[config.mk]
export PLATFORM = asap7
export DESIGN_NAME = pyramid_sequencer
export DESIGN_NICKNAME = d
export VERILOG_FILES = /design/src/rtl/pyramid_sequencer.sv
export SDC_FILE = /design/constraint.sdc
export NUM_CORES = 1
export LEC_CHECK = 0
export BUFFER_PORTS_ARGS = -buffer_cell BUFx2_ASAP7_75t_R
export CAP_MARGIN = 20
export CORE_MARGIN = 0.75
export CORE_UTILIZATION = 34
export CORNER = BC
export DETAILED_ROUTE_END_ITERATION = 12
export PLACE_DENSITY = 0.53
export SYNTH_ARGS = -nofsm -noshare
export SYNTH_HDL_FRONTEND = slang
export SYNTH_SLANG_ARGS = --single-unit
[constraint.sdc]
# times in ps, capacitances in fF
create_clock -name clk -period 250 [get_ports clk]
set_input_delay 37.5 -clock clk [delete_from_list [all_inputs] [get_ports clk]]
set_output_delay 37.5 -clock clk [all_outputs]
set_load 3 [all_outputs]
[src/rtl/pyramid_sequencer.sv]
// pyramid_sequencer: issues the BUILD/SOLVE/UPSAMPLE/WARP/ACCUM op stream for pyramidal Lucas-Kanade.
// Optional WAIT-state watchdog is compiled in when PYR_SEQ_WATCHDOG_EN is defined.
module pyramid_sequencer #(
    parameter int NUM_LEVELS      = 3,
    parameter int ITERS_PER_LEVEL = 1,
    parameter int TIMEOUT_CYCLES  = 2**20,
    parameter int LVL_W           = 2
) (
    input  logic             clk,
    input  logic             rst_n,
    input  logic             start,
    input  logic             abort,
    output logic             busy,
    output logic             done,
    output logic             error,
    output logic             op_start,
    output logic [2:0]       op_code,
    output logic [LVL_W-1:0] op_level,
    input  logic             op_done,
    output logic [1:0]       iter_idx,
    output logic [2:0]       current_state
);

    typedef enum logic [2:0] {
        ST_IDLE  = 3'd0,
        ST_ISSUE = 3'd1,
        ST_WAIT  = 3'd2,
        ST_DONE  = 3'd3,
        ST_ERROR = 3'd4
    } state_t;

    localparam logic [2:0]       OP_BUILD    = 3'd0;
    localparam logic [2:0]       OP_SOLVE    = 3'd1;
    localparam logic [2:0]       OP_UPSAMPLE = 3'd2;
    localparam logic [2:0]       OP_WARP     = 3'd3;
    localparam logic [2:0]       OP_ACCUM    = 3'd4;
    localparam logic [1:0]       LAST_ITER   = 2'(ITERS_PER_LEVEL - 1);
    localparam logic [LVL_W-1:0] LAST_LVL    = LVL_W'(NUM_LEVELS - 1);

    state_t             state_r;
    state_t             next_state_s;
    logic [2:0]         op_code_r;
    logic [LVL_W-1:0]   op_level_r;
    logic [1:0]         iter_r;
    logic [2:0]         next_code_s;
    logic [LVL_W-1:0]   next_level_s;
    logic [1:0]         next_iter_s;
    logic               end_of_iter_s;
    logic               last_op_s;
    logic               timeout_s;
    logic               busy_s;
    logic               done_s;
    logic               error_s;
    logic               op_start_s;
    logic               busy_r;
    logic               done_r;
    logic               error_r;
    logic               op_start_r;

`ifdef PYR_SEQ_WATCHDOG_EN
    localparam logic [20:0] WD_LAST = 21'(TIMEOUT_CYCLES - 1);
    logic [20:0] wd_cnt_r;

    // WAIT-cycle counter, cleared while the op is being launched
    always_ff @(posedge clk or negedge rst_n) begin
        if (!rst_n) begin
            wd_cnt_r <= 21'd0;
        end else if (state_r == ST_ISSUE) begin
            wd_cnt_r <= 21'd0;
        end else if (state_r == ST_WAIT) begin
            wd_cnt_r <= wd_cnt_r + 21'd1;
        end else begin
            wd_cnt_r <= wd_cnt_r;
        end
    end

    assign timeout_s = (state_r == ST_WAIT) && (wd_cnt_r == WD_LAST);
`else
    logic unused_timeout_s;
    assign unused_timeout_s = ^21'(TIMEOUT_CYCLES);
    assign timeout_s        = 1'b0;
`endif

    // State register
    always_ff @(posedge clk or negedge rst_n) begin
        if (!rst_n) begin
            state_r <= ST_IDLE;
        end else begin
            state_r <= next_state_s;
        end
    end

    // Successor op; the level-0 prefix SOLVE closes iteration 0 just like an ACCUM does
    always_comb begin
        next_code_s   = op_code_r;
        next_level_s  = op_level_r;
        next_iter_s   = iter_r;
        last_op_s     = 1'b0;
        end_of_iter_s = (op_code_r == OP_ACCUM) ||
                        ((op_code_r == OP_SOLVE) && (op_level_r == '0) && (iter_r == 2'd0));
        if (end_of_iter_s) begin
            if (iter_r != LAST_ITER) begin
                next_code_s = OP_WARP;
                next_iter_s = iter_r + 2'd1;
            end else if (op_level_r != LAST_LVL) begin
                next_code_s  = OP_UPSAMPLE;
                next_level_s = op_level_r + 1'b1;
                next_iter_s  = 2'd0;
            end else begin
                last_op_s = 1'b1;
            end
        end else begin
            case (op_code_r)
                OP_BUILD:    next_code_s = OP_SOLVE;
                OP_UPSAMPLE: next_code_s = OP_WARP;
                OP_WARP:     next_code_s = OP_SOLVE;
                OP_SOLVE:    next_code_s = OP_ACCUM;
                default:     last_op_s   = 1'b1;
            endcase
        end
    end

    // Next-state logic; abort outranks op_done, op_done outranks the watchdog
    always_comb begin
        next_state_s = state_r;
        case (state_r)
            ST_IDLE: begin
                if (start) next_state_s = ST_ISSUE;
                else       next_state_s = ST_IDLE;
            end
            ST_ISSUE: begin
                if (abort) next_state_s = ST_IDLE;
                else       next_state_s = ST_WAIT;
            end
            ST_WAIT: begin
                if (abort)          next_state_s = ST_IDLE;
                else if (op_done)   next_state_s = last_op_s ? ST_DONE : ST_ISSUE;
                else if (timeout_s) next_state_s = ST_ERROR;
                else                next_state_s = ST_WAIT;
            end
            ST_DONE: next_state_s = ST_IDLE;
            ST_ERROR: begin
                if (abort)      next_state_s = ST_IDLE;
                else if (start) next_state_s = ST_ISSUE;
                else            next_state_s = ST_ERROR;
            end
            default: next_state_s = ST_IDLE;
        endcase
    end

    // Op descriptor, loaded only on entry to ISSUE
    always_ff @(posedge clk or negedge rst_n) begin
        if (!rst_n) begin
            op_code_r  <= 3'd0;
            op_level_r <= '0;
            iter_r     <= 2'd0;
        end else if (next_state_s == ST_ISSUE) begin
            if (state_r == ST_WAIT) begin
                op_code_r  <= next_code_s;
                op_level_r <= next_level_s;
                iter_r     <= next_iter_s;
            end else begin
                op_code_r  <= OP_BUILD;
                op_level_r <= '0;
                iter_r     <= 2'd0;
            end
        end else begin
            op_code_r  <= op_code_r;
            op_level_r <= op_level_r;
            iter_r     <= iter_r;
        end
    end

    // Output decode from the upcoming state so the flops track the state register
    always_comb begin
        busy_s     = (next_state_s == ST_ISSUE) || (next_state_s == ST_WAIT);
        done_s     = (next_state_s == ST_DONE);
        op_start_s = (next_state_s == ST_ISSUE);
`ifdef PYR_SEQ_WATCHDOG_EN
        error_s    = (next_state_s == ST_ERROR);
`else
        error_s    = 1'b0;
`endif
    end

    // Output registers
    always_ff @(posedge clk or negedge rst_n) begin
        if (!rst_n) begin
            busy_r     <= 1'b0;
            done_r     <= 1'b0;
            error_r    <= 1'b0;
            op_start_r <= 1'b0;
        end else begin
            busy_r     <= busy_s;
            done_r     <= done_s;
            error_r    <= error_s;
            op_start_r <= op_start_s;
        end
    end

    assign busy          = busy_r;
    assign done          = done_r;
    assign error         = error_r;
    assign op_start      = op_start_r;
    assign op_code       = op_code_r;
    assign op_level      = op_level_r;
    assign iter_idx      = iter_r;
    assign current_state = state_r;

endmodule

==> parameters.txt, run 1 <==
Parameter                              Value

Drt
  Drt first-iter violations    23
  Sum of routed wire length over all layers    249 µm
  Detailed-route vias per instance    5.96
  Average detailed-routed wire length per instance    1.50 µm
  Number of vias in the routed layout    990
  Remaining DRCs    0
  Number of nets with antenna violations after detailed routing    0
  Detailed-routing iteration count for the pre-antenna-repair pass    3

Clock network
  Insertion delay of the later-clocked pin in the worst-skew pair    31 ps
  Number of sinks on the clock net    13
  Setup Buffers After CTS    0
  Count of cells resized by post-cts repair    0
  H-tree depth    1
  Clock slew at reported path FFs    18 ps
  Root buf cell    BUFx2_ASAP7_75t_R
  Hold_buf cts    0
  TritonCTS buffer count    3
  Maximum count of clock buffers along a single path    2
  TritonCTS clock tree    done

Placed design
  Routability congestion estimate from global placement    0.484
  Placement Cell Area    15.4 µm²
  I/O Buffers    17
  Worst slack at placement    51.0 ps
  Post-detailed-placement half-perimeter wirelength    194 µm

Synth
  Sequential cell area fraction in the yosys report    38.5%
  Number of different library cells in the post-synthesis netlist    30
  Total of warnings raised by yosys    1
  Fraction of the mapped netlist area in simple logic gates    21.6%
  Cell types occupying the most area after synthesis    DFFASRHQNx1_ASAP7_75t_R, AO211x2_ASAP7_75t_R, AND3x1_ASAP7_75t_R, AO21x1_ASAP7_75t_R, INVx1_ASAP7_75t_R
  Number of storage elements in the synthesis netlist    13
  Average footprint of a synthesized cell    0.137 µm²
  Adder-cell area share of the yosys netlist    0%
  Combinational family with the most area after synthesis    compound AO/OA/AOI/OAI gates
  Area fraction of the dominant cell type after synthesis    38.5%
  Async S/R FF share, synth    100%
  Synthesized-area fraction occupied by xor and xnor cells    0%
  Post-synth top area cell    DFFASRHQNx1_ASAP7_75t_R
  Synth Cell Area    12.8 µm²
  Cells after synthesis    93
  Synth Flop Type    DFFASRHQNx1_ASAP7_75t_R
  Synth cell count leaders    DFFASRHQNx1_ASAP7_75t_R, INVx1_ASAP7_75t_R, AND3x1_ASAP7_75t_R, AO21x1_ASAP7_75t_R, OR3x1_ASAP7_75t_R
  Area fraction in compound gates after synthesis    29.2%

Timing
  Max-Slew Margin vs Limit    79.3%
  Setup repair after global routing missed its margin    no
  Minimum setup slack in the final design    46.9 ps
  Hold Slack    9.39 ps
  Final sum of negative setup slack    0 ps
  Minimum clock period after layout    203 ps
  Pin slew with the least headroom to its limit    66.2 ps
  Top achievable clock speed    4920 MHz
  Share of the clock period used by the worst path    81.2%
  Max Clock Skew    1.83 ps
  Total count of max-transition violations in the final report    0
  Final count of negative-setup-slack endpoints    0
  Hold Fails Final Rpt    0

GRT
  Pin count of the biggest net entering global routing    14
  GRT Util Overall    5.66%
  Overflow left after global routing    0
  First-pass GRT wire length    411 µm
  Number of global-route vias before repair    953

Worst setup path
  Max Fanout on Critical Path    8
  Slowest CP cell    DFFASRHQNx1_ASAP7_75t_R
  Buffering stage count on the worst path with inverters included    1
  Kind of critical path    reg2reg
  Signal arrival time at the worst endpoint    221 ps
  Slowest cell delay on critical path    63 ps
  Crit start category    flop
  Type of element capturing the critical path    flop
  Crit-path leading delay family    compound AO/OA/AOI/OAI gates
  Worst-path cell chain    INVx2, AND5x1, AO221x1, AO211x2, AO32x1
  Required time reported for the critical path endpoint    268 ps

Power
  PD cells    11400 nW/µm²
  VDD IR-drop max    2670 µV
  Leakage Power    6.98 nW
  Power, Total    0.178 mW

Floorplan
  Die extent in y    7.63 µm
  Core box area    36.2 µm²
  Number of core rows    22
  Chip width    7.63 µm
  Number of placed I/O pins    19
  Effective utilization at floorplan    35.3%
  Die Area    58.2 µm²

Layout
  Number of nets in the layout    128
  Finished layout cell area    15.7 µm²
  Diode insertion count for antenna repair    0
  Fraction of layout instances using a drive strength above 1    28.7%
  Growth of design area from synthesis to finish    22.7%
  Layout filler cell count    207

Status
  Status    finished clean

Run
  Max-capacitance violation count    0

Worst hold path
  HP Class    in2async
## layer usage
metal	wire length [µm]	track usage (%)	up-vias
M6	0	0	0
M5	11	2.81	0
M3	124	11.0	53
M1	-	-	377
M4	18	1.65	18
M2	94	12.3	542
M7	0	0	-
## stage by stage
step | std cells | util [%]
2_1_floorplan | 105 | -
3_3_place_gp | 162 | 42.5
3_5_place_dp | 162 | 42.5
4_1_cts | 166 | 43.3
5_1_grt | 166 | 43.3
6_report | 166 | 43.3
## layout make-up
| class | instances | area (µm²) | share of cell area, % |
|---|---|---|---|
| Clock buffer | 4 | 0.292 | 1.86 |
| Tie cell | 14 | 0.612 | 3.90 |
| Sequential cell | 13 | 4.93 | 31.4 |
| Timing Repair Buffer | 17 | 1.24 | 7.90 |
| Multi-Input combinational cell | 57 | 6.49 | 41.4 |
| Inverter | 17 | 0.846 | 5.39 |
| Tap cell | 44 | 1.28 | 8.18 |
## cell usage in the layout (no fill, tap or decap), types with 3 or more instances in the layout
cell type	synthesis	layout
INVx2_ASAP7_75t_R	3	3
TIEHIx1_ASAP7_75t_R	1	13
AND3x1_ASAP7_75t_R	8	8
AO211x2_ASAP7_75t_R	4	4
AND2x2_ASAP7_75t_R	3	3
AOI21x1_ASAP7_75t_R	3	3
AO21x1_ASAP7_75t_R	7	7
OR3x1_ASAP7_75t_R	5	5
NAND2x1_ASAP7_75t_R	3	3
BUFx2_ASAP7_75t_R	2	21
INVx1_ASAP7_75t_R	13	13
AND4x1_ASAP7_75t_R	3	3
AO32x1_ASAP7_75t_R	3	3
DFFASRHQNx1_ASAP7_75t_R	13	13
## worst paths after layout
check                      depth (start not counted)               end        from  slack [ps]
hold / removal                                     1       op_level[1]       rst_n           9
setup reg to reg                                   5       op_level[1]  op_code[2]          47
hold reg to reg                                    1        op_code[2]  op_code[2]          55
setup / recovery                                   5       op_level[1]  op_code[2]          47
max in group asynchronous                          1              busy       rst_n         231
min in group clk                                   2  current_state[1]       abort          18
## registers in the layout, indices dropped and copies added, names as in the netlist
name           count
current_state      3
op_code            3
iter_idx           2
op_level           2
busy               1
done               1
op_start           1
## power breakdown
part	switching [mW]	total, mW	internal (mW)
clock	0.0263	0.0475	0.0213
sequential	0.00695	0.0642	0.0573
combinational	0.0396	0.0663	0.0267
## cells by family after synthesis
logic type             count (synthesis)
AO/OA/AOI/OAI                         28
buffers and inverters                 21
flip-flops                            13
other                                  2
AND/OR/NAND/NOR                       29
Note: power is estimated with default switching activity, not from simulation.
==> inputs of run 2 (changes only) <==
==> constraint.sdc (replaced) <==
# times in ps, capacitances in fF
create_clock -name clk -period 190 [get_ports clk]
set_input_delay 28.5 -clock clk [delete_from_list [all_inputs] [get_ports clk]]
set_output_delay 28.5 -clock clk [all_outputs]
set_load 3 [all_outputs]
==> run 2 against run 1 <==
Fmax increased by 9.2%. Sequential power increased by 28%. Via count increased by 5.6%. Critical path type unchanged. Largest cell class unchanged. Highest routed layer unchanged.
==> parameters.txt, run 2 (synthesis results as in run 1) <==
Parameter                              Value

Status
  Status    finished clean

Layout
  Finished layout cell area    18.1 µm² (+15%)
  Most used cells in the layout excluding fill and tap cells    BUFx2_ASAP7_75t_R, BUFx3_ASAP7_75t_R, DFFASRHQNx1_ASAP7_75t_R, TIEHIx1_ASAP7_75t_R, INVx1_ASAP7_75t_R
  Fraction of layout instances using a drive strength above 1    42.2% (+13 points)
  Growth of design area from synthesis to finish    41.3%
  Diode insertion count for antenna repair    0 (unchanged)
  Number of nets in the layout    153 (+20%)
  Storage cell area    4.93 µm² (unchanged)
  Final standard cell count with taps included and fillers excluded    191 (+15%)
  Final core occ    49.8% (+6.6 points)
  Area of combinational cells with multiple inputs    6.56 µm² (+1.1%)
  Layout filler cell count    229 (+11%)

Worst setup path
  Worst setup path endpoint    op_level[1]
  Max Fanout on Critical Path    5 (-3)
  R2r setup slk    4 ps (-43 ps)
  Kind of critical path    reg2reg
  Worst r2r path cells    6 (+1)
  Slowest CP cell    DFFASRHQNx1_ASAP7_75t_R
  Slowest cell delay on critical path    52 ps (-11 ps)
  Signal arrival time at the worst endpoint    213 ps (-8 ps)
  Critical Path Start    op_code[0]
  Capturing point of the worst reg2reg path    op_level[1]
  Required time reported for the critical path endpoint    217 ps (-51 ps)
  Type of element capturing the critical path    flop
  Startpoint of the most critical register-to-register path    op_code[0]
  Crit start category    flop
  Worst-path cell chain    BUFx3, INVx2, OR5x1, AO21x1, AO211x2, AO32x1

Drt
  Number of nets with antenna violations after detailed routing    0 (unchanged)
  Detailed-route vias per instance    5.47 (-8.3%)
  Detailed-routing iteration count for the pre-antenna-repair pass    3 (unchanged)
  Average detailed-routed wire length per instance    1.36 µm (-9.6%)
  Sum of routed wire length over all layers    259 µm (+4.0%)
  Remaining DRCs    0 (unchanged)
  Drt first-iter violations    27 (+17%)
  Number of vias in the routed layout    1045 (+5.6%)

Clock network
  H-tree depth    1 (unchanged)
  Root buf cell    BUFx2_ASAP7_75t_R
  Maximum count of clock buffers along a single path    2 (unchanged)
  TritonCTS clock tree    done
  TritonCTS buffer count    3 (unchanged)
  Number of sinks on the clock net    13 (unchanged)
  Insertion delay of the later-clocked pin in the worst-skew pair    31 ps (about the same)
  Clock slew at reported path FFs    19 ps (about the same)

Floorplan
  Chip width    7.63 µm (unchanged)
  Core box area    36.2 µm² (unchanged)
  Effective utilization at floorplan    35.3% (unchanged)
  Number of core rows    22 (unchanged)
  Number of placed I/O pins    19 (unchanged)
  Die Area    58.2 µm² (unchanged)
  Die extent in y    7.63 µm (unchanged)

Timing
  Max Clock Skew    2.48 ps (+0.656 ps)
  Max-Slew Margin vs Limit    83.3% (+4.0 points)
  Setup repair after global routing missed its margin    yes
  Total count of max-transition violations in the final report    0 (unchanged)
  Pin slew with the least headroom to its limit    53.4 ps (-12.8 ps)
  Hold Fails Final Rpt    0 (unchanged)
  Top achievable clock speed    5370 MHz (+9.2%)
  Final sum of negative setup slack    0 ps (unchanged)
  Share of the clock period used by the worst path    97.9% (+17 points)
  Minimum clock period after layout    186 ps (-17.0 ps)
  Final count of negative-setup-slack endpoints    0 (unchanged)

Power
  Power, Total    0.257 mW (+44%)
  VDD IR-drop max    3490 µV (+31%)
  Switching fraction of total power    39.2% (-1.7 points)
  Sequential group share of total power    31.9% (-4.2 points)
  Leakage Power    10.1 nW (+44%)
  Net switching power figure    0.101 mW (+38%)
  Internal    0.156 mW (+48%)
  Combinational cell fraction of total power    43.3% (+6.1 points)
  PD cells    14200 nW/µm² (+25%)
  Clock share of power    24.8% (-1.9 points)

Placed design
  Placement Cell Area    17.3 µm² (+12%)
  I/O Buffers    17 (unchanged)
  Placed Instances    182 (+12%)
  Post-detailed-placement half-perimeter wirelength    212 µm (+9.0%)
  Routability congestion estimate from global placement    0.481 (-0.62%)

GRT
  Number of global-route vias before repair    1008 (+5.8%)
  Overflow left after global routing    0 (unchanged)
  First-pass GRT wire length    445 µm (+8.3%)
  Pin count of the biggest net entering global routing    14 (unchanged)
  GRT Util Overall    6.07% (+0.41 points)

Run
  Max-capacitance violation count    0 (unchanged)

Worst hold path
  HP Class    in2async
## run 2: worst min-delay path by stage
stage and endpoint:
4_1_cts op_code[1], 2_1_floorplan busy, 3_3_place_gp op_code[1], 3_5_place_dp op_code[1]
5_1_grt op_code[1], 6_report op_code[2]
## run 2: metal layers
| layer | share of wire [%] | GRT usage [%] | wire (µm) |
|---|---|---|---|
| M2 | 39 | 13.1 | 101 |
| M3 | 50 | 11.9 | 129 |
| M4 | 6.9 | 2.23 | 18 |
| M5 | 3.9 | 2.43 | 10 |
| M6 | 0 | 0 | 0 |
| M7 | 0 | 0 | 0 |
## run 2: metrics by stage
| stage | setup WS [ps] | hold WS, ps |
|---|---|---|
| 2_1_floorplan | 0.736 | 11.6 |
| 3_3_place_gp | 2.45 | 32.4 |
| 3_5_place_dp | 2.63 | 32.4 |
| 4_1_cts | 0.382 | 9.96 |
| 5_1_grt | -0.764 | 8.31 |
| 6_report | 3.91 | 8.85 |
## run 2: power groups by stage
stage / Sequential [mW] / Clock, mW / Combinational, mW
6_report: 0.0820 / 0.0636 / 0.111
5_1_grt: 0.0826 / 0.0708 / 0.117
4_1_cts: 0.0828 / 0.0650 / 0.104
3_5_place_dp: 0.0848 / 0 / 0.103
3_3_place_gp: 0.0847 / 0 / 0.103
2_1_floorplan: 0.0851 / 0 / 0.0724
## run 2: worst max-delay path: cells and delay by family (launching register included)
kind	cells	cell delay, ps
DFF	1	52
buffers and inverters	2	26
and+or+nand+nor	1	41
AOI/OAI and AO/OA	3	61
## run 2: repair_timing
item                                   CTS  global route
setup buffers                            0             4
setup endpoints to repair                0             6
endpoints found under the hold margin    6             0
hold buffers                             1             0
resized for setup                        0             2
## run 2: layout make-up
cell class                      instances  share of cell area [%]
Multi-Input combinational cell         57                    36.3
Sequential cell                        13                    27.3
Timing Repair Buffer                   42                    19.5
Tap cell                               44                    7.10
Inverter                               17                    4.76
Tie cell                               14                    3.39
Clock buffer                            4                    1.61
==> inputs of run 3 (changes only) <==
--- a/config.mk
+++ b/config.mk
@@ -8,10 +8,10 @@
 export BUFFER_PORTS_ARGS = -buffer_cell BUFx2_ASAP7_75t_R
 export CAP_MARGIN = 20
 export CORE_MARGIN = 0.75
-export CORE_UTILIZATION = 34
+export CORE_UTILIZATION = 30
 export CORNER = BC
 export DETAILED_ROUTE_END_ITERATION = 12
-export PLACE_DENSITY = 0.53
+export PLACE_DENSITY = 0.48
 export SYNTH_ARGS = -nofsm -noshare
 export SYNTH_HDL_FRONTEND = slang
 export SYNTH_SLANG_ARGS = --single-unit
==> run 3 against run 2 <==
Sequential power increased by 2%. Global-route usage decreased by 0.76 points. Count of clock-buffer cells in the layout unchanged. Die area increased by 11%. Sequential share of layout area unchanged. First-iteration DRC count decreased by 63%. Via count increased by 3.8%. Clock power about the same. Utilization decreased by 4.9 points. Fmax increased by 0.42%. Final cell count unchanged. Cell area unchanged.
==> parameters.txt, run 3 (synthesis results as in run 1) <==
Parameter                              Value

Status
  Status    finished clean

Drt
  Detailed-routing iteration count for the pre-antenna-repair pass    2 (-1)
  Number of vias in the routed layout    1085 (+3.8%)
  Number of nets with antenna violations after detailed routing    0 (unchanged)
  Drt first-iter violations    10 (-63%)
  Average detailed-routed wire length per instance    1.47 µm (+8.1%)
  Detailed-route vias per instance    5.68 (+3.8%)
  Sum of routed wire length over all layers    280 µm (+8.1%)
  Remaining DRCs    0 (unchanged)

Floorplan
  Number of placed I/O pins    19 (unchanged)
  Chip width    8.03 µm (+5.2%)
  Die Area    64.4 µm² (+11%)
  Number of core rows    23 (+4.5%)
  Die extent in y    8.03 µm (+5.2%)
  Core box area    40.2 µm² (+11%)
  Effective utilization at floorplan    31.8% (-3.5 points)

Timing
  Max Clock Skew    2.17 ps (-0.314 ps)
  Share of the clock period used by the worst path    97.5% (-0.41 points)
  Hold Fails Final Rpt    0 (unchanged)
  Total count of max-transition violations in the final report    0 (unchanged)
  Final count of negative-setup-slack endpoints    0 (unchanged)
  Max-Slew Margin vs Limit    84.1% (+0.80 points)
  Top achievable clock speed    5400 MHz (+0.42%)
  Pin slew with the least headroom to its limit    50.8 ps (-2.55 ps)
  Minimum setup slack in the final design    4.69 ps (+0.775 ps)
  Minimum clock period after layout    185 ps (-0.775 ps)

Clock network
  Maximum count of clock buffers along a single path    2 (unchanged)
  Clock slew at reported path FFs    19 ps (about the same)
  TritonCTS buffer count    3 (unchanged)
  H-tree depth    1 (unchanged)
  Root buf cell    BUFx2_ASAP7_75t_R
  Insertion delay of the later-clocked pin in the worst-skew pair    31 ps (about the same)
  Number of sinks on the clock net    13 (unchanged)
  TritonCTS clock tree    done

Layout
  Most common cell after layout, fill and taps aside    BUFx2_ASAP7_75t_R
  Final standard cell count with taps included and fillers excluded    191 (unchanged)
  Fraction of layout instances using a drive strength above 1    42.1% (-0.11 points)
  Growth of design area from synthesis to finish    41.3% (unchanged)
  Finished layout cell area    18.1 µm² (unchanged)
  Diode insertion count for antenna repair    0 (unchanged)
  Number of nets in the layout    151 (-1.3%)
  Layout filler cell count    210 (-8.3%)
  Final core occ    44.9% (-4.9 points)
  Most used cells in the layout excluding fill and tap cells    BUFx2_ASAP7_75t_R, BUFx3_ASAP7_75t_R, DFFASRHQNx1_ASAP7_75t_R, TIEHIx1_ASAP7_75t_R, INVx1_ASAP7_75t_R

Power
  Power, Total    0.254 mW (-1.0%)
  Leakage Power    9.63 nW (-4.4%)
  PD cells    14100 nW/µm² (-1.0%)
  VDD IR-drop max    3990 µV (+14%)

Worst setup path
  Crit-path leading delay family    flip-flops
  Type of element capturing the critical path    flop
  Slowest CP cell    DFFASRHQNx1_ASAP7_75t_R
  Signal arrival time at the worst endpoint    203 ps (-10 ps)
  Buffering stage count on the worst path with inverters included    1 (-1)
  Max Fanout on Critical Path    7 (+2)
  Kind of critical path    reg2reg
  Required time reported for the critical path endpoint    208 ps (-9 ps)
  Crit start category    flop
  Worst-path cell chain    INVx5, OR4x1, AO221x2, OR3x1, OAI22x1
  Slowest cell delay on critical path    62 ps (+10 ps)

GRT
  GRT Util Overall    5.32% (-0.76 points)
  Number of global-route vias before repair    983 (-2.5%)
  Pin count of the biggest net entering global routing    14 (unchanged)
  First-pass GRT wire length    441 µm (-0.90%)
  Overflow left after global routing    0 (unchanged)

Placed design
  I/O Buffers    17 (unchanged)
  Placed Instances    179 (-1.6%)
  Worst slack at placement    -2.76 ps (-5.40 ps)
  Post-detailed-placement half-perimeter wirelength    214 µm (+1.1%)
  Placement Cell Area    16.8 µm² (-2.5%)
  Routability congestion estimate from global placement    0.487 (+1.1%)

Run
  Max-capacitance violation count    0 (unchanged)

Worst hold path
  HP Class    in2async
-- run 3: cell types whose count changed in the layout (fill, tap and decap cells not counted), sizes merged --
cell | before | now
BUF | 46 | 44
-- run 3: final cells by class --
class	instances	area, µm²	share of cell area, %
Tap cell	46	1.34	7.43
Tie cell	14	0.612	3.39
Sequential cell	13	4.93	27.3
Multi-Input combinational cell	57	6.68	37.0
Clock buffer	4	0.292	1.61
Timing Repair Buffer	40	3.35	18.6
Inverter	17	0.860	4.76
-- run 3: path summary, 6_finish.rpt --
path / startpoint / to / slack (ps) / depth (start not counted)
worst max-delay path: current_state[2] / op_code[2] / 5 / 5
worst min-delay path: rst_n / iter_idx[1] / 12 / 2
worst max register to register: current_state[2] / op_code[2] / 5 / 5
worst min register to register: op_code[2] / op_code[2] / 56 / 2
max in group asynchronous: rst_n / current_state[2] / 168 / 2
min in group clk: start / current_state[2] / 17 / 3
-- run 3: power by group --
part           internal, mW  switching, mW  total (mW)  leakage, nW
logic                0.0498         0.0577       0.108         8.11
clock network        0.0280         0.0352      0.0633        0.174
registers            0.0753        0.00801      0.0833         1.35
total                 0.153          0.101       0.254         9.63
-- run 3: through the flow --
stage	hold slack, ps	TNS [ps]
2_1_floorplan	11.6	0
3_3_place_gp	32.6	-3.76
3_5_place_dp	33.3	-7.08
4_1_cts	11.3	0
6_report	11.6	0
5_1_grt	10.6	-0.0886
-- run 3: layer usage --
metal / wire (µm) / share of wire [%] / up-vias / GRT usage, %
M1: - / - / 423 / -
M2: 111 / 40 / 599 / 11.3
M3: 137 / 49 / 48 / 10.6
M4: 18 / 6.4 / 15 / 1.70
M5: 11 / 3.9 / 0 / 2.32
M6: 0 / 0 / 0 / 0
M7: 0 / 0 / - / 0
-- run 3: repair_timing --
action	in CTS	in global routing
resized for setup	1	1
hold endpoints to repair	1	0
pin swaps	0	1
setup endpoints to repair	5	5
hold buffers	1	0
setup buffers	3	4
